===== src/rtl/tl_pkg.sv =====
// ---------------------------------------------------------------------------
// tl_pkg
// Shared TileLink-UH definitions for the host arbiter slice:
//   - A-channel and D-channel opcode encodings
//   - beat geometry for the fixed 64-bit (8-byte) data path
//   - tl_beats(): number of data beats a message of a given size occupies
// ---------------------------------------------------------------------------
package tl_pkg;

    // A-channel opcodes used by the hosts.
    typedef enum logic [2:0] {
        GET     = 3'd0,
        PUTFULL = 3'd1,
        PUTPART = 3'd2
    } tl_a_op_e;

    // D-channel opcodes returned by the SRAM controller.
    typedef enum logic [2:0] {
        ACK     = 3'd0,
        ACKDATA = 3'd1
    } tl_d_op_e;

    // log2 of the beat size in bytes (64-bit data path).
    localparam logic [2:0] TL_BEAT_LOG2 = 3'd3;

    // Beats occupied by a data-carrying message of 2^size bytes.
    // Anything that fits in one 8-byte beat takes a single beat.
    function automatic logic [4:0] tl_beats(input logic [2:0] size);
        if (size <= TL_BEAT_LOG2) begin
            return 5'd1;
        end
        return 5'd1 << (size - TL_BEAT_LOG2);
    endfunction

endpackage


===== src/rtl/tl_burst_cnt.sv =====
// ---------------------------------------------------------------------------
// tl_burst_cnt
// Loadable 4-bit down-counter tracking the remaining beats of a burst.
// Ports:
//   clk_i, rst_ni  clock, asynchronous active-low reset
//   i_load         load i_load_val (takes priority over i_dec)
//   i_load_val     beats remaining after the current beat
//   i_dec          one continuation beat accepted
//   o_busy         a burst is in progress (count != 0)
//   o_last         the next accepted continuation beat is the final one
// ---------------------------------------------------------------------------
module tl_burst_cnt (
    input  logic       clk_i,
    input  logic       rst_ni,
    input  logic       i_load,
    input  logic [3:0] i_load_val,
    input  logic       i_dec,
    output logic       o_busy,
    output logic       o_last
);

    logic [3:0] r_cnt;

    always_ff @(posedge clk_i or negedge rst_ni) begin
        if (!rst_ni) begin
            r_cnt <= 4'd0;
        end else if (i_load) begin
            r_cnt <= i_load_val;
        end else if (i_dec && (r_cnt != 4'd0)) begin
            r_cnt <= r_cnt - 4'd1;
        end
    end

    assign o_busy = (r_cnt != 4'd0);
    assign o_last = (r_cnt == 4'd1);

endmodule


===== src/rtl/tl_host_arb2.sv =====
// ---------------------------------------------------------------------------
// tl_host_arb2
// Two-host TileLink-UH arbiter in front of the SRAM controller.
//   - Round-robin merge of both hosts' A channels onto one downstream A
//     channel; a multi-beat Put holds the grant until its last beat.
//   - The downstream source is {host index, host source}; D responses are
//     steered back by the top source bit and the tag is stripped.
//   - Each host may have at most MAX_OUTSTANDING transactions in flight.
//   - Fully combinational A and D paths; only arbitration and counting
//     state is registered.
// Ports:
//   clk_i, rst_ni                   clock, asynchronous active-low reset
//   h_a_*                           per-host A channels, packed {h1,h0}
//   h_d_valid / h_d_ready           per-host D handshake
//   h_d_* (other)                   D fields broadcast to both hosts
//   m_a_*                           merged downstream A channel
//   m_d_*                           downstream D channel
// ---------------------------------------------------------------------------
module tl_host_arb2 #(
    parameter int ADDR_WIDTH      = 32,
    parameter int DATA_WIDTH      = 64,
    parameter int SOURCE_WIDTH    = 4,
    parameter int MAX_OUTSTANDING = 2
) (
    input  logic                          clk_i,
    input  logic                          rst_ni,

    input  logic [1:0]                    h_a_valid,
    output logic [1:0]                    h_a_ready,
    input  logic [5:0]                    h_a_opcode,
    input  logic [5:0]                    h_a_param,
    input  logic [5:0]                    h_a_size,
    input  logic [2*(SOURCE_WIDTH-1)-1:0] h_a_source,
    input  logic [2*ADDR_WIDTH-1:0]       h_a_address,
    input  logic [2*DATA_WIDTH-1:0]       h_a_data,
    input  logic [2*(DATA_WIDTH/8)-1:0]   h_a_mask,

    output logic [1:0]                    h_d_valid,
    input  logic [1:0]                    h_d_ready,
    output logic [2:0]                    h_d_opcode,
    output logic [2:0]                    h_d_param,
    output logic [2:0]                    h_d_size,
    output logic [SOURCE_WIDTH-2:0]       h_d_source,
    output logic [DATA_WIDTH-1:0]         h_d_data,
    output logic                          h_d_corrupt,

    output logic                          m_a_valid,
    input  logic                          m_a_ready,
    output logic [2:0]                    m_a_opcode,
    output logic [2:0]                    m_a_param,
    output logic [2:0]                    m_a_size,
    output logic [SOURCE_WIDTH-1:0]       m_a_source,
    output logic [ADDR_WIDTH-1:0]         m_a_address,
    output logic [DATA_WIDTH-1:0]         m_a_data,
    output logic [DATA_WIDTH/8-1:0]       m_a_mask,

    input  logic                          m_d_valid,
    output logic                          m_d_ready,
    input  logic [2:0]                    m_d_opcode,
    input  logic [2:0]                    m_d_param,
    input  logic [2:0]                    m_d_size,
    input  logic [SOURCE_WIDTH-1:0]       m_d_source,
    input  logic [DATA_WIDTH-1:0]         m_d_data,
    input  logic                          m_d_corrupt
);

    import tl_pkg::*;

    localparam int         HSW     = SOURCE_WIDTH - 1;
    localparam int         MW      = DATA_WIDTH / 8;
    localparam logic [3:0] MAX_OUT = 4'(MAX_OUTSTANDING);

    // Registered arbitration / accounting state.
    logic             r_lock_host;
    logic             r_last_grant;
    logic [1:0][3:0]  r_out_cnt;

    // A-side wires.
    logic [1:0] w_elig;
    logic       w_lock;
    logic       w_a_last;
    logic       w_grant;
    logic       w_m_valid;
    logic       w_a_acc;
    logic       w_hdr_acc;
    logic       w_a_burst;
    logic [3:0] w_a_load_val;

    // D-side wires.
    logic       w_d_idx;
    logic       w_d_rdy;
    logic       w_d_acc;
    logic       w_d_busy;
    logic       w_d_cnt_last;
    logic       w_d_burst;
    logic       w_d_last;
    logic [3:0] w_d_load_val;

    logic [1:0] w_out_inc;
    logic [1:0] w_out_dec;

    // ------------------------------------------------------------------
    // A arbitration
    // ------------------------------------------------------------------
    assign w_elig[0] = h_a_valid[0] && (r_out_cnt[0] < MAX_OUT);
    assign w_elig[1] = h_a_valid[1] && (r_out_cnt[1] < MAX_OUT);

    // When neither host is eligible the grant still points somewhere so
    // the payload mux is defined; m_a_valid is 0 in that case.
    always_comb begin
        w_grant = ~r_last_grant;
        if (w_lock) begin
            w_grant = r_lock_host;
        end else if (w_elig == 2'b01) begin
            w_grant = 1'b0;
        end else if (w_elig == 2'b10) begin
            w_grant = 1'b1;
        end
    end

    // Continuation beats of a locked Put bypass the outstanding limit.
    assign w_m_valid = w_lock ? h_a_valid[w_grant] : w_elig[w_grant];

    assign m_a_valid   = w_m_valid;
    assign m_a_opcode  = w_grant ? h_a_opcode[5:3] : h_a_opcode[2:0];
    assign m_a_param   = w_grant ? h_a_param[5:3]  : h_a_param[2:0];
    assign m_a_size    = w_grant ? h_a_size[5:3]   : h_a_size[2:0];
    assign m_a_source  = {w_grant, (w_grant ? h_a_source[2*HSW-1:HSW]
                                            : h_a_source[HSW-1:0])};
    assign m_a_address = w_grant ? h_a_address[2*ADDR_WIDTH-1:ADDR_WIDTH]
                                 : h_a_address[ADDR_WIDTH-1:0];
    assign m_a_data    = w_grant ? h_a_data[2*DATA_WIDTH-1:DATA_WIDTH]
                                 : h_a_data[DATA_WIDTH-1:0];
    assign m_a_mask    = w_grant ? h_a_mask[2*MW-1:MW] : h_a_mask[MW-1:0];

    // Ready is only offered to the host whose beat is actually presented,
    // so a stalled (over-limit) or idle host never sees ready.
    assign h_a_ready = (w_m_valid && m_a_ready) ? (w_grant ? 2'b10 : 2'b01)
                                                : 2'b00;

    assign w_a_acc   = w_m_valid && m_a_ready;
    assign w_hdr_acc = w_a_acc && !w_lock;

    // Gets carry no data on A, so only multi-beat Puts hold the channel.
    assign w_a_burst    = ((m_a_opcode == PUTFULL) || (m_a_opcode == PUTPART))
                          && (m_a_size > TL_BEAT_LOG2);
    assign w_a_load_val = 4'(tl_beats(m_a_size) - 5'd1);

    tl_burst_cnt u_a_burst (
        .clk_i      (clk_i),
        .rst_ni     (rst_ni),
        .i_load     (w_hdr_acc && w_a_burst),
        .i_load_val (w_a_load_val),
        .i_dec      (w_a_acc && w_lock),
        .o_busy     (w_lock),
        .o_last     (w_a_last)
    );

    always_ff @(posedge clk_i or negedge rst_ni) begin
        if (!rst_ni) begin
            r_last_grant <= 1'b1;
            r_lock_host  <= 1'b0;
        end else if (w_hdr_acc) begin
            r_last_grant <= w_grant;
            if (w_a_burst) begin
                r_lock_host <= w_grant;
            end
        end
    end

    // ------------------------------------------------------------------
    // D routing
    // ------------------------------------------------------------------
    assign w_d_idx = m_d_source[SOURCE_WIDTH-1];
    assign w_d_rdy = h_d_ready[w_d_idx];
    assign w_d_acc = m_d_valid && w_d_rdy;

    assign h_d_valid   = m_d_valid ? (w_d_idx ? 2'b10 : 2'b01) : 2'b00;
    assign m_d_ready   = w_d_acc;
    assign h_d_opcode  = m_d_opcode;
    assign h_d_param   = m_d_param;
    assign h_d_size    = m_d_size;
    assign h_d_source  = m_d_source[SOURCE_WIDTH-2:0];
    assign h_d_data    = m_d_data;
    assign h_d_corrupt = m_d_corrupt;

    // First beat of a multi-beat AccessAckData loads the remaining count;
    // every response (corrupt or not) ends on exactly one last beat.
    assign w_d_burst    = (m_d_opcode == ACKDATA) && (m_d_size > TL_BEAT_LOG2);
    assign w_d_load_val = 4'(tl_beats(m_d_size) - 5'd1);
    assign w_d_last     = w_d_acc && (w_d_busy ? w_d_cnt_last : !w_d_burst);

    tl_burst_cnt u_d_burst (
        .clk_i      (clk_i),
        .rst_ni     (rst_ni),
        .i_load     (w_d_acc && !w_d_busy && w_d_burst),
        .i_load_val (w_d_load_val),
        .i_dec      (w_d_acc && w_d_busy),
        .o_busy     (w_d_busy),
        .o_last     (w_d_cnt_last)
    );

    // ------------------------------------------------------------------
    // Outstanding accounting
    // ------------------------------------------------------------------
    assign w_out_inc = w_hdr_acc ? (w_grant ? 2'b10 : 2'b01) : 2'b00;
    assign w_out_dec = w_d_last  ? (w_d_idx ? 2'b10 : 2'b01) : 2'b00;

    // A request and a final response on the same host cancel out.
    always_ff @(posedge clk_i or negedge rst_ni) begin
        if (!rst_ni) begin
            r_out_cnt <= '0;
        end else begin
            for (int i = 0; i < 2; i++) begin
                if (w_out_inc[i] && !w_out_dec[i]) begin
                    r_out_cnt[i] <= r_out_cnt[i] + 4'd1;
                end else if (w_out_dec[i] && !w_out_inc[i]) begin
                    r_out_cnt[i] <= r_out_cnt[i] - 4'd1;
                end
            end
        end
    end

    // w_a_last is implied by the lock dropping; kept for symmetry.
    logic w_unused;
    assign w_unused = w_a_last;

endmodule


===== config.mk =====
export PLATFORM = asap7
export DESIGN_NAME = tl_host_arb2
export DESIGN_NICKNAME = d
export VERILOG_FILES = /design/src/rtl/tl_pkg.sv /design/src/rtl/tl_burst_cnt.sv /design/src/rtl/tl_host_arb2.sv
export SDC_FILE = /design/constraint.sdc
export NUM_CORES = 1
export LEC_CHECK = 0
export BUFFER_PORTS_ARGS = -buffer_cell BUFx2_ASAP7_75t_R
export CAP_MARGIN = 30
export CORE_AREA = 1 1 16.7 16.9
export CORNER = TC
export DETAILED_ROUTE_END_ITERATION = 10
export DIE_AREA = 0 0 17.7 17.9
export PLACE_DENSITY = 0.56
export SLEW_MARGIN = 0
export SYNTH_ARGS = -nofsm -noshare
export SYNTH_HDL_FRONTEND = slang
export SYNTH_SLANG_ARGS = --single-unit

===== constraint.sdc =====
# times in ps, capacitances in fF
create_clock -name clk_i -period 1060 [get_ports clk_i]
set_input_delay 212 -clock clk_i [delete_from_list [all_inputs] [get_ports clk_i]]
set_output_delay 212 -clock clk_i [all_outputs]
set_load 1 [all_outputs]

===== asap7_excerpts/config.mk =====
# Excerpt of asap7/config.mk
# A value set with ?= is a default, which the design's own settings replace.
export DONT_USE_CELLS          = *x1p*_ASAP7* *xp*_ASAP7*
export DONT_USE_CELLS          += SDF* ICG*
export IO_PLACER_H             ?= M4
export IO_PLACER_V             ?= M5
export MIN_ROUTING_LAYER       ?= M2
export MIN_CLK_ROUTING_LAYER   ?= M4
export MAX_ROUTING_LAYER       ?= M7

===== asap7_excerpts/tech.lef =====
# Excerpt of asap7/lef/asap7_tech_1x_201209.lef
LAYER M2
  TYPE ROUTING ;
  DIRECTION HORIZONTAL ;
  WIDTH 0.018 ;
  PITCH 0.045 0.036 ;
END M2
LAYER M3
  TYPE ROUTING ;
  DIRECTION VERTICAL ;
  PITCH 0.036 ;
  WIDTH 0.018 ;
END M3
LAYER M4
  TYPE ROUTING ;
  DIRECTION HORIZONTAL ;
  PITCH 0.048 ;
  WIDTH 0.024 ;
END M4
LAYER M5
  TYPE ROUTING ;
  DIRECTION VERTICAL ;
  PITCH 0.048 ;
  WIDTH 0.024 ;
END M5
LAYER M6
  TYPE ROUTING ;
  DIRECTION HORIZONTAL ;
  PITCH 0.064 ;
  WIDTH 0.032 ;
END M6
LAYER M7
  TYPE ROUTING ;
  DIRECTION VERTICAL ;
  PITCH 0.064 ;
  WIDTH 0.032 ;
  TYPE ROUTING ;
  DIRECTION VERTICAL ;
END M7
# Excerpt of asap7/lef/asap7sc7p5t_28_R_1x_220121a.lef
SITE asap7sc7p5t
  CLASS CORE ;
  SIZE 0.054 BY 0.270 ;
END asap7sc7p5t

===== asap7_excerpts/setRC.tcl =====
# Excerpt of asap7/setRC.tcl
# Resistance in kohm and capacitance in fF, per um of wire. Final timing uses extracted values instead.
set_layer_rc -layer M2 -resistance 4.62311E-02 -capacitance 1.84542E-01
set_layer_rc -layer M3 -resistance 3.63251E-02 -capacitance 1.53955E-01
set_layer_rc -layer M4 -resistance 2.03083E-02 -capacitance 1.89434E-01
set_layer_rc -layer M5 -resistance 1.93005E-02 -capacitance 1.71593E-01
set_layer_rc -layer M6 -resistance 1.18619E-02 -capacitance 1.76146E-01
set_layer_rc -layer M7 -resistance 1.25311E-02 -capacitance 1.47030E-01
set_wire_rc -signal -resistance 3.23151E-02 -capacitance 1.73323E-01
set_wire_rc -clock -resistance 5.13971E-02 -capacitance 1.44549E-01

===== asap7_excerpts/cells.lib =====
/* Parts of the Liberty data used for synthesis and timing (excerpt, values as in the source). It
   holds, for a selection of cell families, the type with the most total area after synthesis (run
   1). It also covers part of the worst setup path after layout (run 1). Delay tables are given for
   some arcs of that path. Units and nominal conditions, the same in each file, are given once.
   Everything else is left out. */
/* asap7/lib/NLDM/asap7sc7p5t_AO_RVT_TT_nldm_211120.lib.gz */
library (asap7sc7p5t_AO_RVT_TT_nldm_211120) {
  delay_model : table_lookup;
  capacitive_load_unit (1,ff);
  leakage_power_unit : "1pW";
  time_unit : "1ps";
  voltage_unit : "1V";
  nom_temperature : 25;
  nom_voltage : 0.7;
  operating_conditions (PVT_0P7V_25C) {
    process : 1;
    temperature : 25;
    voltage : 0.7;
  }
  cell (AO21x1_ASAP7_75t_R) {
    area : 0.08748;
    leakage_power () {
      value : 121.333;
    }
    pin (Y) {
      direction : output;
      function : "(A1 * A2) + (B)";
    }
    pin (A1) {
      direction : input;
      capacitance : 0.556025;
    }
    pin (A2) {
      direction : input;
      capacitance : 0.57002;
    }
    pin (B) {
      direction : input;
      capacitance : 0.570737;
    }
  }
}
/* asap7/lib/NLDM/asap7sc7p5t_INVBUF_RVT_TT_nldm_220122.lib.gz */
library (asap7sc7p5t_INVBUF_RVT_TT_nldm_211120) {
  lu_table_template (delay_template_7x7_x1) {
    variable_1 : input_net_transition;
    variable_2 : total_output_net_capacitance;
  }
  cell (BUFx24_ASAP7_75t_R) {
    area : 0.4374;
    pin (Y) {
      direction : output;
      function : "A";
      timing () {
        related_pin : "A";
        timing_sense : positive_unate;
        timing_type : combinational;
        cell_fall (delay_template_7x7_x1) {
          index_1 ("5, 10, 20, 40, 80, 160, 320");
          index_2 ("23.04, 46.08, 92.16, 184.32, 368.64, 737.28, 1474.56");
          values ( \
            "27.6257, 32.8015, 41.7679, 58.3218, 90.4972, 154.448, 282.201", \
            "29.5122, 34.6494, 43.577, 60.1877, 92.3288, 156.365, 284.074", \
            "33.0749, 38.2496, 47.2274, 63.7772, 95.9664, 159.92, 287.655", \
            "40.3835, 45.5676, 54.557, 71.0501, 103.202, 167.134, 294.878", \
            "51.9473, 57.3235, 66.4244, 83.1014, 115.293, 179.251, 306.961", \
            "68.1914, 73.9716, 83.4696, 100.399, 132.6, 196.875, 324.333", \
            "90.1594, 96.4879, 106.558, 124.016, 156.633, 220.908, 348.099" \
          );
        }
      }
    }
    pin (A) {
      direction : input;
      capacitance : 2.35026;
    }
  }
  cell (BUFx2_ASAP7_75t_R) {
    area : 0.0729;
    leakage_power () {
      value : 136.426;
    }
    pin (Y) {
      direction : output;
      function : "A";
    }
    pin (A) {
      direction : input;
      capacitance : 0.534279;
    }
  }
}
/* asap7/lib/NLDM/asap7sc7p5t_OA_RVT_TT_nldm_211120.lib.gz */
library (asap7sc7p5t_OA_RVT_TT_nldm_211120) {
  lu_table_template (delay_template_7x7_x1) {
    variable_1 : input_net_transition;
    variable_2 : total_output_net_capacitance;
  }
  cell (OA31x2_ASAP7_75t_R) {
    area : 0.2187;
    pin (Y) {
      direction : output;
      function : "(A1 * B1) + (A2 * B1) + (A3 * B1)";
      timing () {
        related_pin : "A2";
        timing_sense : positive_unate;
        timing_type : combinational;
        cell_rise (delay_template_7x7_x1) {
          index_1 ("5, 10, 20, 40, 80, 160, 320");
          index_2 ("1.44, 2.88, 5.76, 11.52, 23.04, 46.08, 92.16");
          values ( \
            "25.9342, 29.8794, 36.5484, 48.5606, 71.6299, 117.364, 208.609", \
            "27.3955, 31.3509, 38.0123, 50.0268, 73.1005, 118.835, 210.08", \
            "30.4807, 34.4155, 41.0801, 53.0934, 76.1798, 121.915, 213.168", \
            "36.6358, 40.5622, 47.238, 59.2366, 82.3456, 128.089, 219.346", \
            "45.9848, 50.0532, 56.8444, 68.9863, 92.1353, 137.89, 229.168", \
            "59.0798, 63.274, 70.3393, 82.4974, 105.714, 151.629, 243.003", \
            "77.3737, 82.2413, 89.6035, 101.966, 125.05, 170.859, 262.374" \
          );
        }
      }
    }
    pin (A1) {
      direction : input;
      capacitance : 0.881756;
    }
    pin (A2) {
      direction : input;
      capacitance : 0.886317;
    }
    pin (A3) {
      direction : input;
      capacitance : 1.06364;
    }
    pin (B1) {
      direction : input;
      capacitance : 0.5018;
    }
  }
}
/* asap7/lib/NLDM/asap7sc7p5t_SEQ_RVT_TT_nldm_220123.lib */
library (asap7sc7p5t_SEQ_RVT_TT_nldm_220123) {
  cell (DFFASRHQNx1_ASAP7_75t_R) {
    area : 0.37908;
    leakage_power () {
      value : 288.555;
    }
    pin (QN) {
      direction : output;
      function : "IQN";
    }
    pin (CLK) {
      direction : input;
      capacitance : 0.462899;
    }
    pin (D) {
      direction : input;
      capacitance : 0.561679;
    }
    pin (RESETN) {
      direction : input;
      capacitance : 0.73979;
    }
    pin (SETN) {
      direction : input;
      capacitance : 1.07945;
    }
    ff (IQN,IQNN) {
      clear : "!SETN";
      clocked_on : "CLK";
      next_state : "!D";
      preset : "!RESETN";
    }
  }
}
/* asap7/lib/NLDM/asap7sc7p5t_SIMPLE_RVT_TT_nldm_211120.lib.gz */
library (asap7sc7p5t_SIMPLE_RVT_TT_nldm_211120) {
  lu_table_template (delay_template_7x7_x1) {
    variable_1 : input_net_transition;
    variable_2 : total_output_net_capacitance;
  }
  cell (AND2x2_ASAP7_75t_R) {
    area : 0.08748;
    leakage_power () {
      value : 149.786;
    }
    pin (Y) {
      direction : output;
      function : "(A * B)";
      timing () {
        related_pin : "B";
        timing_sense : positive_unate;
        timing_type : combinational;
        cell_fall (delay_template_7x7_x1) {
          index_1 ("5, 10, 20, 40, 80, 160, 320");
          index_2 ("1.44, 2.88, 5.76, 11.52, 23.04, 46.08, 92.16");
          values ( \
            "19.0076, 22.1021, 27.4, 37.0981, 55.9564, 93.4625, 168.359", \
            "20.6979, 23.8095, 29.1045, 38.8141, 57.6798, 95.1968, 170.106", \
            "24.3725, 27.4639, 32.7735, 42.4365, 61.305, 98.8263, 173.737", \
            "30.8326, 34.0313, 39.3245, 49.0644, 67.8802, 105.382, 180.273", \
            "39.9316, 43.3393, 48.9381, 58.8166, 77.7734, 115.191, 190.062", \
            "52.7046, 56.5145, 62.5248, 72.6568, 91.5942, 129.17, 203.843", \
            "70.514, 74.9035, 81.5415, 92.181, 111.274, 148.692, 223.792" \
          );
        }
      }
    }
    pin (A) {
      direction : input;
      capacitance : 0.483326;
    }
    pin (B) {
      direction : input;
      capacitance : 0.526322;
    }
  }
  cell (NAND2x1_ASAP7_75t_R) {
    area : 0.08748;
    leakage_power () {
      value : 91.2355;
    }
    pin (Y) {
      direction : output;
      function : "(!A) + (!B)";
    }
    pin (A) {
      direction : input;
      capacitance : 0.990183;
    }
    pin (B) {
      direction : input;
      capacitance : 0.990331;
    }
  }
}

======== After elaboration in Yosys (flattened, before gate mapping) ========
Cells that the tools add are included.
W data, S select, Z words.
word-level totals
  latch bits .............................. 0
  bits in writable memories ............... 0
  flip-flop bits (word level) ............. 18
  ROM bits ................................ 0
  memories kept ........................... 0
  output and inout port bits .............. 200
  word-level logic and storage cells ...... 105
  input port bits ......................... 318
cells by class
  bitwise gates (word level) .............. 1
  shift-type cells ........................ 2
  reductions and logical operators ........ 34
  multipliers ............................. 0
  order comparisons ....................... 8
  add/subtract/negate cells ............... 10
  multiplexer cells ....................... 38
  eq/ne operators ......................... 6
  div/mod/pow operators ................... 0
operators with widths
  kind                   number
  $mux W64               1
  $mux W4                12
  $mux W32               1
  $sub A4 B1 Y4 const B  6
  $logic_and A1 B1 Y1    19
  $mux W1                13
  $mux W2                6
  $mux W3                4
  $add A4 B1 Y4 const B  2
  $lt A4 B2 Y1 const B   2
  $mux W8                1
  $reduce_bool A2 Y1     4
  $reduce_bool A4 Y1     2
  $shl A1 B3 Y4 const A  2
  $logic_not A1 Y1       7
  $eq A3 B1 Y1 const B   2
  $gt A3 B2 Y1 const B   2
  $le A3 B2 Y1 const B   2
  $sub A3 B2 Y3 const B  2
  $eq A4 B1 Y1 const B   1
  $lt A1 B2 Y1 const B   2
  $eq A3 B2 Y1 const B   1
  $eq A2 B1 Y1 const B   1
  $eq A2 B2 Y1 const B   1
  3 further kinds        3

======== Depth between registers and ports, before layout ========
Gate-level depths: netlist (run 1).
  depth after elaboration ................. 16
  depth in mapped cells ................... 10
  depth with buffers taken out ............ 9

======== Modules after synthesis ========
Synthesis (run 1) repeated with hierarchy kept, for this count alone.
unflattened totals
  cell total of the unflattened synthesis .. 521
  area total of the unflattened synthesis .. 52.911 um^2
by module, submodules not included
  module        cells each  area each (um^2)  seq. area each (um^2)  instances
  tl_host_arb2  471         45.621            3.791                  1
  tl_burst_cnt  25          3.645             1.516                  2

======== Least setup slack after synthesis (run 1) ========
Ideal clock, no wire load.
  path type ............................... input-to-output
  from .................................... input h_a_valid[0]
  to ...................................... output m_a_data[10]
  path slack .............................. 369.6 ps
  data required time ...................... 848.0 ps
  arrival ................................. 478.4 ps
  stages on the path ...................... 9
  buffers on the path ..................... 3
  cells stage by stage .................... AND4x2 > OA31x2 > OA31x2 > INVx2 > BUFx6f > BUFx2 > BUFx2 > AND2x2 > AO21x1
between the ends
  longest elaborated chain between the ends .. 6
  elaborated cells on any way between the ends .. 7
  classes of those cells .................. 2 x eq/ne; 4 x mux; 1 x reduce/logical
RTL lines
  element                  RTL line             source
  start, declared          tl_host_arb2.sv:28   input logic [1:0] h_a_valid,
  $logic_and A1 B1 Y1 (*)  tl_host_arb2.sv:105  assign w_elig[0] = h_a_valid[0] && (r_out_cnt[0] < MAX_OUT);
  $eq A2 B2 Y1             tl_host_arb2.sv:116  end else if (w_elig == 2'b10) begin
  $mux W1                  tl_host_arb2.sv:116
  $mux W1 (*)              tl_host_arb2.sv:114  end else if (w_elig == 2'b01) begin
  $mux W1 (*)              tl_host_arb2.sv:112  if (w_lock) begin
  $mux W64 (*)             tl_host_arb2.sv:132  assign m_a_data = w_grant ? h_a_data[2*DATA_WIDTH-1:DATA_WIDTH]
  end, declared            tl_host_arb2.sv:54   output logic [DATA_WIDTH-1:0] m_a_data,
Mark *: on every way between the ends. The rest lies on a longest branch, timed or not.

======== Final worst setup path (run 1) ========
  from .................................... input h_a_valid[0]
  to ...................................... output m_a_data[50]
Same word-level chain as after synthesis.

======== The excerpt's cells in the synthesized netlist (run 1) ========
instances and area
  library cell      number  total area (um^2)
  AND2x2            126     11.022
  AO21x1            121     10.585
  BUFx2             108     7.873
  DFFASRHQNx1       18      6.823
  NAND2x1           23      2.012
  OA31x2            2       0.437
  other types (30)  108     11.066
  total             506     49.820

======== Cell delays on the worst setup path of the routed design (run 1) ========
Extracted parasitics: loads include the wires, and delays are computed at the effective capacitance, not at the whole load.
launch
  path type ............................... input-to-output
  input arrival ........................... 212.0 ps
arcs
  library cell  pins     edges         wire delay to the input (ps)  slew at the input (ps)  fanout  load capacitance (fF)  arc delay (ps)
  BUFx2         A to Y   rise to rise  0.1                           0.3                     2       1.78                   16.2
  AND4x2        D to Y   rise to rise  0.1                           12.2                    4       3.24                   42.8
  OA31x2        A2 to Y  rise to rise  0.2                           26.5                    6       5.26                   41.7
  OA31x2        A3 to Y  rise to rise  0.5                           30.6                    40      29.34                  83.8
  INVx3         A to Y   rise to fall  4.1                           147.2                   32      23.46                  66.5
  BUFx24        A to Y   fall to fall  9.9                           95.9                    61      40.80                  54.7
  BUFx3         A to Y   fall to fall  8.9                           42.1                    29      21.48                  47.4
  AND2x2        B to Y   fall to fall  9.6                           65.8                    1       0.65                   34.9
  AO21x1        B to Y   fall to fall  0.0                           9.5                     1       0.89                   22.6
  BUFx2         A to Y   fall to fall  0.1                           15.8                    1       1.14                   21.6
end of the path
  arrival ................................. 677.7 ps
  data required time ...................... 848.0 ps
  path slack .............................. 170.3 ps

==> metrics, run 1 <==
ys async rst share=100%; Syn Std Cell Area=49.8 um2; Final GP Congestion=0.589; number of fillers in the final layout=1295; crit path DAT=678 ps; hpwl dp=2130 um; pwr dens=1560 nW/um2; register area=6.82 um2; sequential area share after synthesis=13.7%; clock root buffer=BUFx4; post-route ant nets=0; worst-margin pin slew=253 ps; Synth warnings=1; count of cell types in the netlist=36; Yosys reg bits=18; via count=5860; Pre-antenna DRT Iters=4; Worst Hold Class=reg2reg; Setup Skew=2.45 ps; Startpoint Class=input port; Syn Inst Count=506; area taken by multi-input logic gates=33.7 um2; vias in the first global route=5472; die area=317 um2; minimum clock period=890 ps; final net count=1113; total track usage=8.76%; fin cells=910; Worst-Skew Late Latency=52 ps; synth top area cells=AND2x2 (22%), AO21x1 (21%), BUFx2 (16%); PnR Total Power=0.000115 W; largest net degree at the start of global routing=93; Resized cells post-CTS=0; post-DR vias/cell=6.44; DR iter-0 viols=140; Crit Path Class=in2out; CTS buffer count=3; dpl ws=153 ps; CP Capture Type=primary output; n_diodes=0; share of the synthesized area in the top cell type=22.1%; status=complete, no violations; Max Cap Viol=0; Row Count=58; commonest non-fill, non-tap cell in the layout=BUFx2; CTS tree=built; Slew Viols, Final=0; Worst EP required=848 ps; total negative slack=0 ps; Routed WL=2480 um; Layout Area Growth over Synthesis=48.7%; fraction of layout cells with a size suffix above 1=67.6%; drc violations=0; core area=245 um2; WL/cell=2.72 um; RSZ-0062 raised after global routing=no; cts-stage hold buffer count=0; GR Overflow Total=0; Synth Flop Type=DFFASRHQNx1; Die Span Y=17.9 um; I/O pin count=518; Final Hold Vio Count=0; setup ws final=170 ps; number of setup buffers added after CTS=0; Worst-path clk slew=22 ps; most frequent cells in the layout=BUFx2 (375), AND2x2 (126), AO21x1 (121), NAND2x1 (23), INVx1 (20); H-tree depth=1; placed cells=905; I/O Buffers=375; final core occ=30.2%; Static Leak=69.1 nW; Tcrit/Tclk final=83.9%; Peak VDD IR=0.000472 V; CTS Buffer Depth=2; Max FO, Critical Path=61; slew margin rel.=20.9%; Clock Sinks=18; starting density of the core=20.3%; leading area contributor after synthesis=AND2x2; die width=17.7 um; Peak Freq=1.12 GHz; Final Setup Violations=0; syn_area_per_cell=0.0985 um2; first-pass GRT wire length=3430 um
## cell families (layout without fill, tap and decap cells)
family / Yosys count / in the layout / synth area share [%]
buffers and inverters: 133 / 404 / 18.7
AND/OR/NAND/NOR: 194 / 194 / 35.4
other: 1 / 18 / 0.0878
XOR/XNOR: 8 / 8 / 2.58
flip-flops: 18 / 18 / 13.7
AO/OA/AOI/OAI: 152 / 152 / 29.6
## final timing paths
kind,slack (ps),depth (start not counted),startpoint,end
max,170,10,h_a_valid[0],m_a_data[50]
min,57,1,r_last_grant$_DFFE_PN1P_,r_last_grant$_DFFE_PN1P_
max reg2reg,420,11,r_out_cnt[1]$_DFFE_PN0P_,u_a_burst.r_cnt[1]$_DFFE_PN0P_
min reg2reg,57,1,r_last_grant$_DFFE_PN1P_,r_last_grant$_DFFE_PN1P_
max in group asynchronous,846,1,rst_ni,r_last_grant$_DFFE_PN1P_
min in group asynchronous,166,1,rst_ni,r_out_cnt[4]$_DFFE_PN0P_
## worst max-delay path, cell delays in order
cell and delay (ps):
BUFx2 16, AND4x2 43, OA31x2 42, OA31x2 84, INVx3 67, BUFx24 55, BUFx3 47, AND2x2 35
AO21x1 23, BUFx2 22
## layout make-up
class / count / share of cell area [%]
multi-input combinational: 354 / 45.4
tie: 18 / 1.06
tap: 116 / 4.57
clock buffer: 4 / 0.649
timing repair buffer: 378 / 37.7
inverter: 22 / 1.36
sequential: 18 / 9.21
## layer usage
metal  routed length (um)  share of wire (%)  vias up  global-route usage, %
M2                    818                 33     2814                   17.6
M7                      0                  0        -                      0
M6                     72                2.9        6                   2.59
M4                    487                 20      274                   7.72
M3                    834                 34      523                   12.7
M5                    266                 11       74                   4.74
M1                      -                  -     2169                      -
## Yosys cell counts (2+ instances only)
master / instances
XOR2x2: 2
AND4x1: 9
OR5x1: 3
INVx2: 2
NAND2x1: 23
OAI21x1: 3
NOR2x1: 8
OR4x1: 2
XNOR2x2: 6
AND2x2: 126
AOI21x1: 7
OR3x1: 4
NAND3x1: 4
INVx1: 20
BUFx2: 108
OA31x2: 2
AO21x1: 121
AO222x2: 2
OA211x2: 3
OA21x2: 4
AO32x1: 2
DFFASRHQNx1: 18
OAI22x1: 2
AND3x1: 7
OR2x2: 5
BUFx6f: 3
## per-stage QoR
step           cell area (um2)  hold WS [ps]
2_1_floorplan             50.6          55.2
5_1_grt                   74.1          59.5
4_1_cts                   73.6          57.4
6_report                  74.1          56.8
3_5_place_dp              73.2          57.9
3_3_place_gp              73.2          57.7
## sequential cells by signal, summed over array words and instances (netlist names)
signal	cells
r_out_cnt	8
r_last_grant	1
u_d_burst.r_cnt	4
u_a_burst.r_cnt	4
r_lock_host	1
## report_power, final
part / leakage [nW] / switching (W) / internal [W] / total (W)
Combinational: 65.2 / 0.0000258 / 0.0000383 / 0.0000641
Clock: 0.597 / 0.00000679 / 0.00000828 / 0.0000151
Sequential: 3.29 / 0.00000984 / 0.0000263 / 0.0000362
Power figures use the tool's default switching activity.
==> inputs of run 2 (changes only) <==
ABC_AREA = 1   (was not set)
CORE_AREA = 1 1 17 17.2   (was 1 1 16.7 16.9)
DIE_AREA = 0 0 18 18.2   (was 0 0 17.7 17.9)
PLACE_DENSITY = 0.55   (was 0.56)
clock period = 910 ps   (was 1060 ps; I/O delays follow)
==> run 2 against run 1 <==
Against the previous run: cell count is 2.3% higher; synthesized cell count is 3.0% higher; first-iteration DRC count is 13% lower; clock skew is 0.31 ps lower; worst setup slack better by 65 ps; flip-flop and latch count stayed put; global-route usage is 1.3 points lower; power grew to 3.1 times the previous value; non-clock buffer count is 1 lower; final area is 2.2% higher; synthesized area is 3.1% higher; via count is 3.5% lower; critical path type unchanged; critical endpoint is now h_a_ready[1]; largest cell class unchanged; largest power group unchanged.
==> metrics, run 2 <==
status=complete, no violations; final instance area=75.7 um2 (+2.2%); Worst-Skew Late Latency=51 ps (about the same); pwr dens=4800 nW/um2 (+210%); Layout Area Growth over Synthesis=47.3%; WL/cell=2.37 um (-13%); Regs by FF count=r_out_cnt (8), u_a_burst.r_cnt (4), u_d_burst.r_cnt (4); synth top area cells=AND2x2 (22%), AO21x1 (20%), BUFx2 (15%); minimum clock period=674 ps; first-pass GRT wire length=3060 um (-11%); Peak Freq=1.48 GHz; final net count=1133 (+1.8%); top cells by count, synth=AND2x2 (128), AO21x1 (118), BUFx2 (103); Tcrit/Tclk final=74.1%; most frequent cell after synthesis=AND2x2; CTS tree=built; Static Leak=60.2 nW (-13%); Routed WL=2200 um (-11%); Row Count=59 (+1.7%); crit path DAT=493 ps (-185 ps); die width=18 um (+1.7%); number of setup buffers added after CTS=0 (unchanged); Final Hold Vio Count=0 (unchanged); most frequent cells in the layout=BUFx2 (375), AND2x2 (128), AO21x1 (118), INVx1 (33), NAND2x1 (29); Synth Flop Type=DFFASRHQNx1; commonest non-fill, non-tap cell in the layout=BUFx2; Slew Viols, Final=0 (unchanged); hpwl dp=1900 um (-11%); Setup Skew=2.14 ps (-0.314 ps); Syn Inst Count=521 (+3.0%); H-tree depth=1 (unchanged); worst-margin pin slew=229 ps (-23.7 ps); Final Setup Violations=0 (unchanged); Worst path max stage delay=55 ps (-29 ps); clock root buffer=BUFx4; worst-path cell chain=BUFx2 > AND2x2 > NAND2x1 > OAI21x1 > AOI21x1 > INVx3 > AND2x2 > OA21x2 > NAND3x2 > INVx1 > BUFx2; Synth warnings=1 (unchanged); Compound-Gate Fraction of Synth Area=27.8% (-1.8 points); slew margin rel.=28.3% (+7.4 points); largest family of logic cells by synthesized area=simple AND/OR/NAND/NOR gates; simple-gate share of the synthesized area=36.5% (+1.1 points); Resized cells post-CTS=0 (unchanged); max FFs per register=8 (unchanged); via count=5655 (-3.5%); CP max stage cell=INVx3; I/O Buffers=375 (unchanged); largest net degree at the start of global routing=124 (+33%); Max Cap Viol=0 (unchanged); Yosys reg bits=18 (unchanged); total track usage=7.45% (-1.3 points); cts-stage hold buffer count=0 (unchanged); syn_area_per_cell=0.0986 um2 (+0.16%); DR WL M3=781 um (-6.4%); internal reg-to-reg setup slack=416 ps (-5 ps); CTS Buffer Depth=2 (unchanged); Die Span Y=18.2 um (+1.7%); Pre-antenna DRT Iters=2 (-2); GR Overflow Total=0 (unchanged); Startpoint Class=input port; Max FO, Critical Path=71 (+16%); total negative slack=0 ps (unchanged); XOR/XNOR share of the synthesized area=4.20% (+1.6 points); starting density of the core=20.2% (-0.068 points); vias in the first global route=5406 (-1.2%); DR iter-0 viols=122 (-13%); Final GP Congestion=0.551 (-6.5%); share of the synthesized area in the top cell type=21.8% (-0.33 points); fraction of layout cells with a size suffix above 1=66.4% (-1.2 points); DR WL M4=376 um (-23%); leading area contributor after synthesis=AND2x2; Syn Std Cell Area=51.4 um2 (+3.1%); n_diodes=0 (unchanged); CP Capture Type=primary output; I/O pin count=518 (unchanged); die area=328 um2 (+3.4%); adder-cell share of the synthesized area=0% (unchanged); Worst EP required=728 ps (-120 ps); count of cell types in the netlist=29 (-19%); CTS buffer count=3 (unchanged); post-route ant nets=0 (unchanged); Worst Hold Class=reg2reg; post-DR vias/cell=6.07 (-5.7%); core area=254 um2 (+3.5%); post-placement cell area=75.4 um2 (+3.0%); drc violations=0 (unchanged); Biggest register=r_out_cnt; ys async rst share=100% (unchanged); Worst-path clk slew=20 ps (about the same); Clock Sinks=18 (unchanged); M2 wire length=725 um (-11%); Peak VDD IR=0.00183 V (+290%); Crit Path Class=in2out; sequential area share after synthesis=13.3% (-0.42 points); RSZ-0062 raised after global routing=no
==> run 2: changes by cell type after synthesis, moves of 4 or more <==
cell / before / now
INVx1: 20 / 33
NAND2x2: 0 / 12
BUFx2: 108 / 103
AND4x1: 9 / 0
OAI21x1: 3 / 19
NAND2x1: 23 / 29
XNOR2x2: 6 / 0
XOR2x2: 2 / 8
OR2x2: 5 / 1
==> run 2: report_power, final <==
group / switching [W] / internal (W) / leakage (nW)
logic: 0.000138 / 0.000161 / 56.6
registers: 0.0000126 / 0.0000385 / 3.25
clock network: 0.00000718 / 0.00000601 / 0.358
==> run 2: cell families (layout without fill, tap and decap cells) <==
group           Yosys count  in the layout
flops                    18             18
other cells               1             18
buf+inv                 139            414
xor+xnor                 13             13
compound gates          152            152
simple gates            198            198
==> run 2: stage by stage <==
step           setup slack (ps)  utilization [%]  cells  power, W  hold slack, ps
3_3_place_gp                225             29.7    928  0.000354            61.4
6_report                    236             29.8    931  0.000363            61.3
4_1_cts                     220             29.8    931  0.000368            60.8
2_1_floorplan               316                -    538  0.000267            57.0
5_1_grt                     222             29.8    931  0.000381            63.3
3_5_place_dp                220             29.7    928  0.000354            61.2
==> run 2: cell type report <==
class,instances,area [um2]
inverters,34,1.52
flip-flops and latches,18,6.82
multi-input cells,363,35.2
tie cells,18,0.787
repair buffers,377,27.6
fillers,1296,178
clock buffers,3,0.306
well taps,118,3.44
==> run 2: worst paths after layout <==
kind,end,depth (start not counted),start
worst min register to register,u_d_burst.r_cnt[3]$_DFFE_PN0P_,1,u_d_burst.r_cnt[3]$_DFFE_PN0P_
worst max-delay path,h_a_ready[1],11,h_a_valid[1]
min in group asynchronous,r_out_cnt[5]$_DFFE_PN0P_,1,rst_ni
max in group asynchronous,r_last_grant$_DFFE_PN1P_,1,rst_ni
worst min-delay path,u_d_burst.r_cnt[3]$_DFFE_PN0P_,1,u_d_burst.r_cnt[3]$_DFFE_PN0P_
worst max register to register,r_out_cnt[3]$_DFFE_PN0P_,14,u_a_burst.r_cnt[2]$_DFFE_PN0P_
==> run 2: metal layers <==
layer / global-route usage, % / share of wire, % / up-vias
M2: 15.0 / 33 / 2653
M5: 3.86 / 11 / 96
M6: 2.76 / 3.5 / 8
M3: 12.0 / 35 / 488
M4: 4.85 / 17 / 254
M7: 0 / 0.045 / -
M1: - / - / 2156
==> run 2: critical path, delay by kind of cell <==
family	cells	cell delay, ps
simple gates	4	115
buf+inv	4	120
compound gates	3	70
==> inputs of run 3 (changes only) <==
clock period = 630 ps   (was 910 ps; I/O delays follow)
==> run 3 against run 2 <==
Against the previous run: combinational power rose by 46%; via count rose by 0.94%; flip-flop and latch count did not move; die area unchanged; clock skew up 0.41 ps; largest power group unchanged; highest routed layer unchanged.
==> metrics, run 3 (synthesis gave the netlist of run 2 again) <==
n_diodes=0 (unchanged); crit path DAT=436 ps (-57 ps); CTS buffer count=3 (unchanged); final instance area=76.4 um2 (+0.92%); Row Count=59 (unchanged); CTS Buffer Depth=2 (unchanged); Die Span Y=18.2 um (unchanged); Setup Skew=2.55 ps (+0.414 ps); fraction of layout cells with a size suffix above 1=66.6% (+0.21 points); pwr dens=7010 nW/um2 (+46%); hpwl dp=1970 um (+3.9%); GR Overflow Total=0 (unchanged); Worst path max stage delay=82 ps (+27 ps); I/O Buffers=375 (unchanged); clock root buffer=BUFx4; Pre-antenna DRT Iters=3 (+1); RSZ-0062 raised after global routing=no; M2 wire length=720 um (-0.69%); placed cells=932 (+0.43%); Max FO, Critical Path=66 (-7.0%); Peak Freq=1.78 GHz; number of setup buffers added after CTS=0 (unchanged); post-route ant nets=0 (unchanged); Biggest register=r_out_cnt; Static Leak=61.6 nW (+2.4%); DR WL M3=815 um (+4.4%); Worst path most repeated cell=NOR2x2; starting density of the core=20.2% (unchanged); die area=328 um2 (unchanged); most frequent cells in the layout=BUFx2 (375), AND2x2 (128), AO21x1 (118), INVx1 (33), NAND2x1 (29); I/O pin count=518 (unchanged); via count=5708 (+0.94%); worst-path cell chain=NAND2x2 > NOR2x2 > NOR2x2 > AOI21x1 > INVx3 > BUFx6f > AO21x1 > BUFx2; final core occ=30.1% (+0.28 points); vias in the first global route=5421 (+0.28%); Resized cells post-CTS=0 (unchanged); commonest non-fill, non-tap cell in the layout=BUFx2; Peak VDD IR=0.00166 V (-9.2%); cts-stage hold buffer count=0 (unchanged); drc violations=0 (unchanged); minimum clock period=562 ps; Worst-Skew Late Latency=52 ps (about the same); CTS tree=built; setup ws final=68.1 ps (-167 ps); Max Cap Viol=0 (unchanged); Slew Viols, Final=0 (unchanged); fin cells=936 (+0.54%); post-placement cell area=75.9 um2 (+0.70%); CP max stage cell=DFFASRHQNx1; H-tree depth=1 (unchanged); Final GP Congestion=0.543 (-1.4%); WL/cell=2.41 um (+1.9%); final net count=1137 (+0.35%); largest net degree at the start of global routing=67 (-46%); Final Setup Violations=0 (unchanged); post-DR vias/cell=6.10 (+0.40%); die width=18 um (unchanged); core area=254 um2 (unchanged); slew margin rel.=47.4% (+19 points); DR iter-0 viols=114 (-6.6%); Regs by FF count=r_out_cnt (8), u_a_burst.r_cnt (4), u_d_burst.r_cnt (4); total track usage=7.59% (+0.13 points); max FFs per register=8 (unchanged); Clock Sinks=18 (unchanged); dpl ws=98.8 ps (-121 ps); Layout Area Growth over Synthesis=48.7%; Worst EP required=504 ps (-224 ps); CP Capture Type=primary output; worst-margin pin slew=168 ps (-61.0 ps); DR WL M4=397 um (+5.6%); Worst-path clk slew=22 ps (+2 ps); first-pass GRT wire length=3090 um (+1.0%); Final Hold Vio Count=0 (unchanged); Worst Hold Class=reg2reg; Crit Path Class=reg2out; Tcrit/Tclk final=89.2%; status=complete, no violations; Startpoint Class=flop; number of fillers in the final layout=1294 (-0.15%); total negative slack=0 ps (unchanged); Routed WL=2260 um (+2.4%)
## run 3: cell types whose count changed in the layout (fill, tap and decap cells not counted)
cell    before  now
BUFx10       0    1
BUFx3        0    2
BUFx6f       2    3
BUFx8        0    1
## run 3: stage by stage
| step | total power, W | hold WS, ps |
|---|---|---|
| floorplan | 0.000386 | 57.0 |
| global placement | 0.000516 | 60.5 |
| detailed placement | 0.000517 | 60.1 |
| CTS | 0.000543 | 60.4 |
| global route | 0.000562 | 61.3 |
| finish | 0.000535 | 60.3 |
## run 3: cell type report
class                      count  area, um2  area share [%]
timing repair buffer         381       28.2            36.9
sequential                    18       6.82            8.93
clock buffer                   4      0.481           0.630
inverter                      34       1.52            1.98
multi-input combinational    363       35.2            46.1
tie                           18      0.787            1.03
tap                          118       3.44            4.50
## run 3: per-layer routing
layer | GRT usage [%] | share of wire, % | vias up
M1 | - | - | 2166
M4 | 4.87 | 18 | 253
M7 | 0 | 0.044 | -
M6 | 2.76 | 3.3 | 12
M2 | 14.9 | 32 | 2681
M5 | 3.96 | 11 | 92
M3 | 12.5 | 36 | 504
## run 3: worst paths after layout
check                                                      end  slack (ps)  depth (start not counted)                           start
worst max-delay path                              m_a_data[33]          68                          8  u_a_burst.r_cnt[1]$_DFFE_PN0P_
worst min-delay path            u_d_burst.r_cnt[3]$_DFFE_PN0P_          60                          1  u_d_burst.r_cnt[3]$_DFFE_PN0P_
worst max register to register  u_a_burst.r_cnt[3]$_DFFE_PN0P_         146                         14  u_a_burst.r_cnt[2]$_DFFE_PN0P_
worst min register to register  u_d_burst.r_cnt[3]$_DFFE_PN0P_          60                          1  u_d_burst.r_cnt[3]$_DFFE_PN0P_
max in group asynchronous             r_last_grant$_DFFE_PN1P_         503                          1                          rst_ni
min in group asynchronous       u_d_burst.r_cnt[2]$_DFFE_PN0P_          82                          1                          rst_ni
## run 3: worst max-delay path, delay by kind of cell (launching register included)
family / cells / cell delay, ps
flip-flops: 1 / 82
AO/OA/AOI/OAI: 2 / 100
AND/OR/NAND/NOR: 3 / 77
buffers and inverters: 3 / 74
## run 3: where the power goes
part | internal, W | switching, W | total [W]
combinational | 0.000235 | 0.000202 | 0.000436
sequential | 0.0000555 | 0.0000181 | 0.0000736
clock | 0.0000139 | 0.0000113 | 0.0000252
total | 0.000304 | 0.000231 | 0.000535
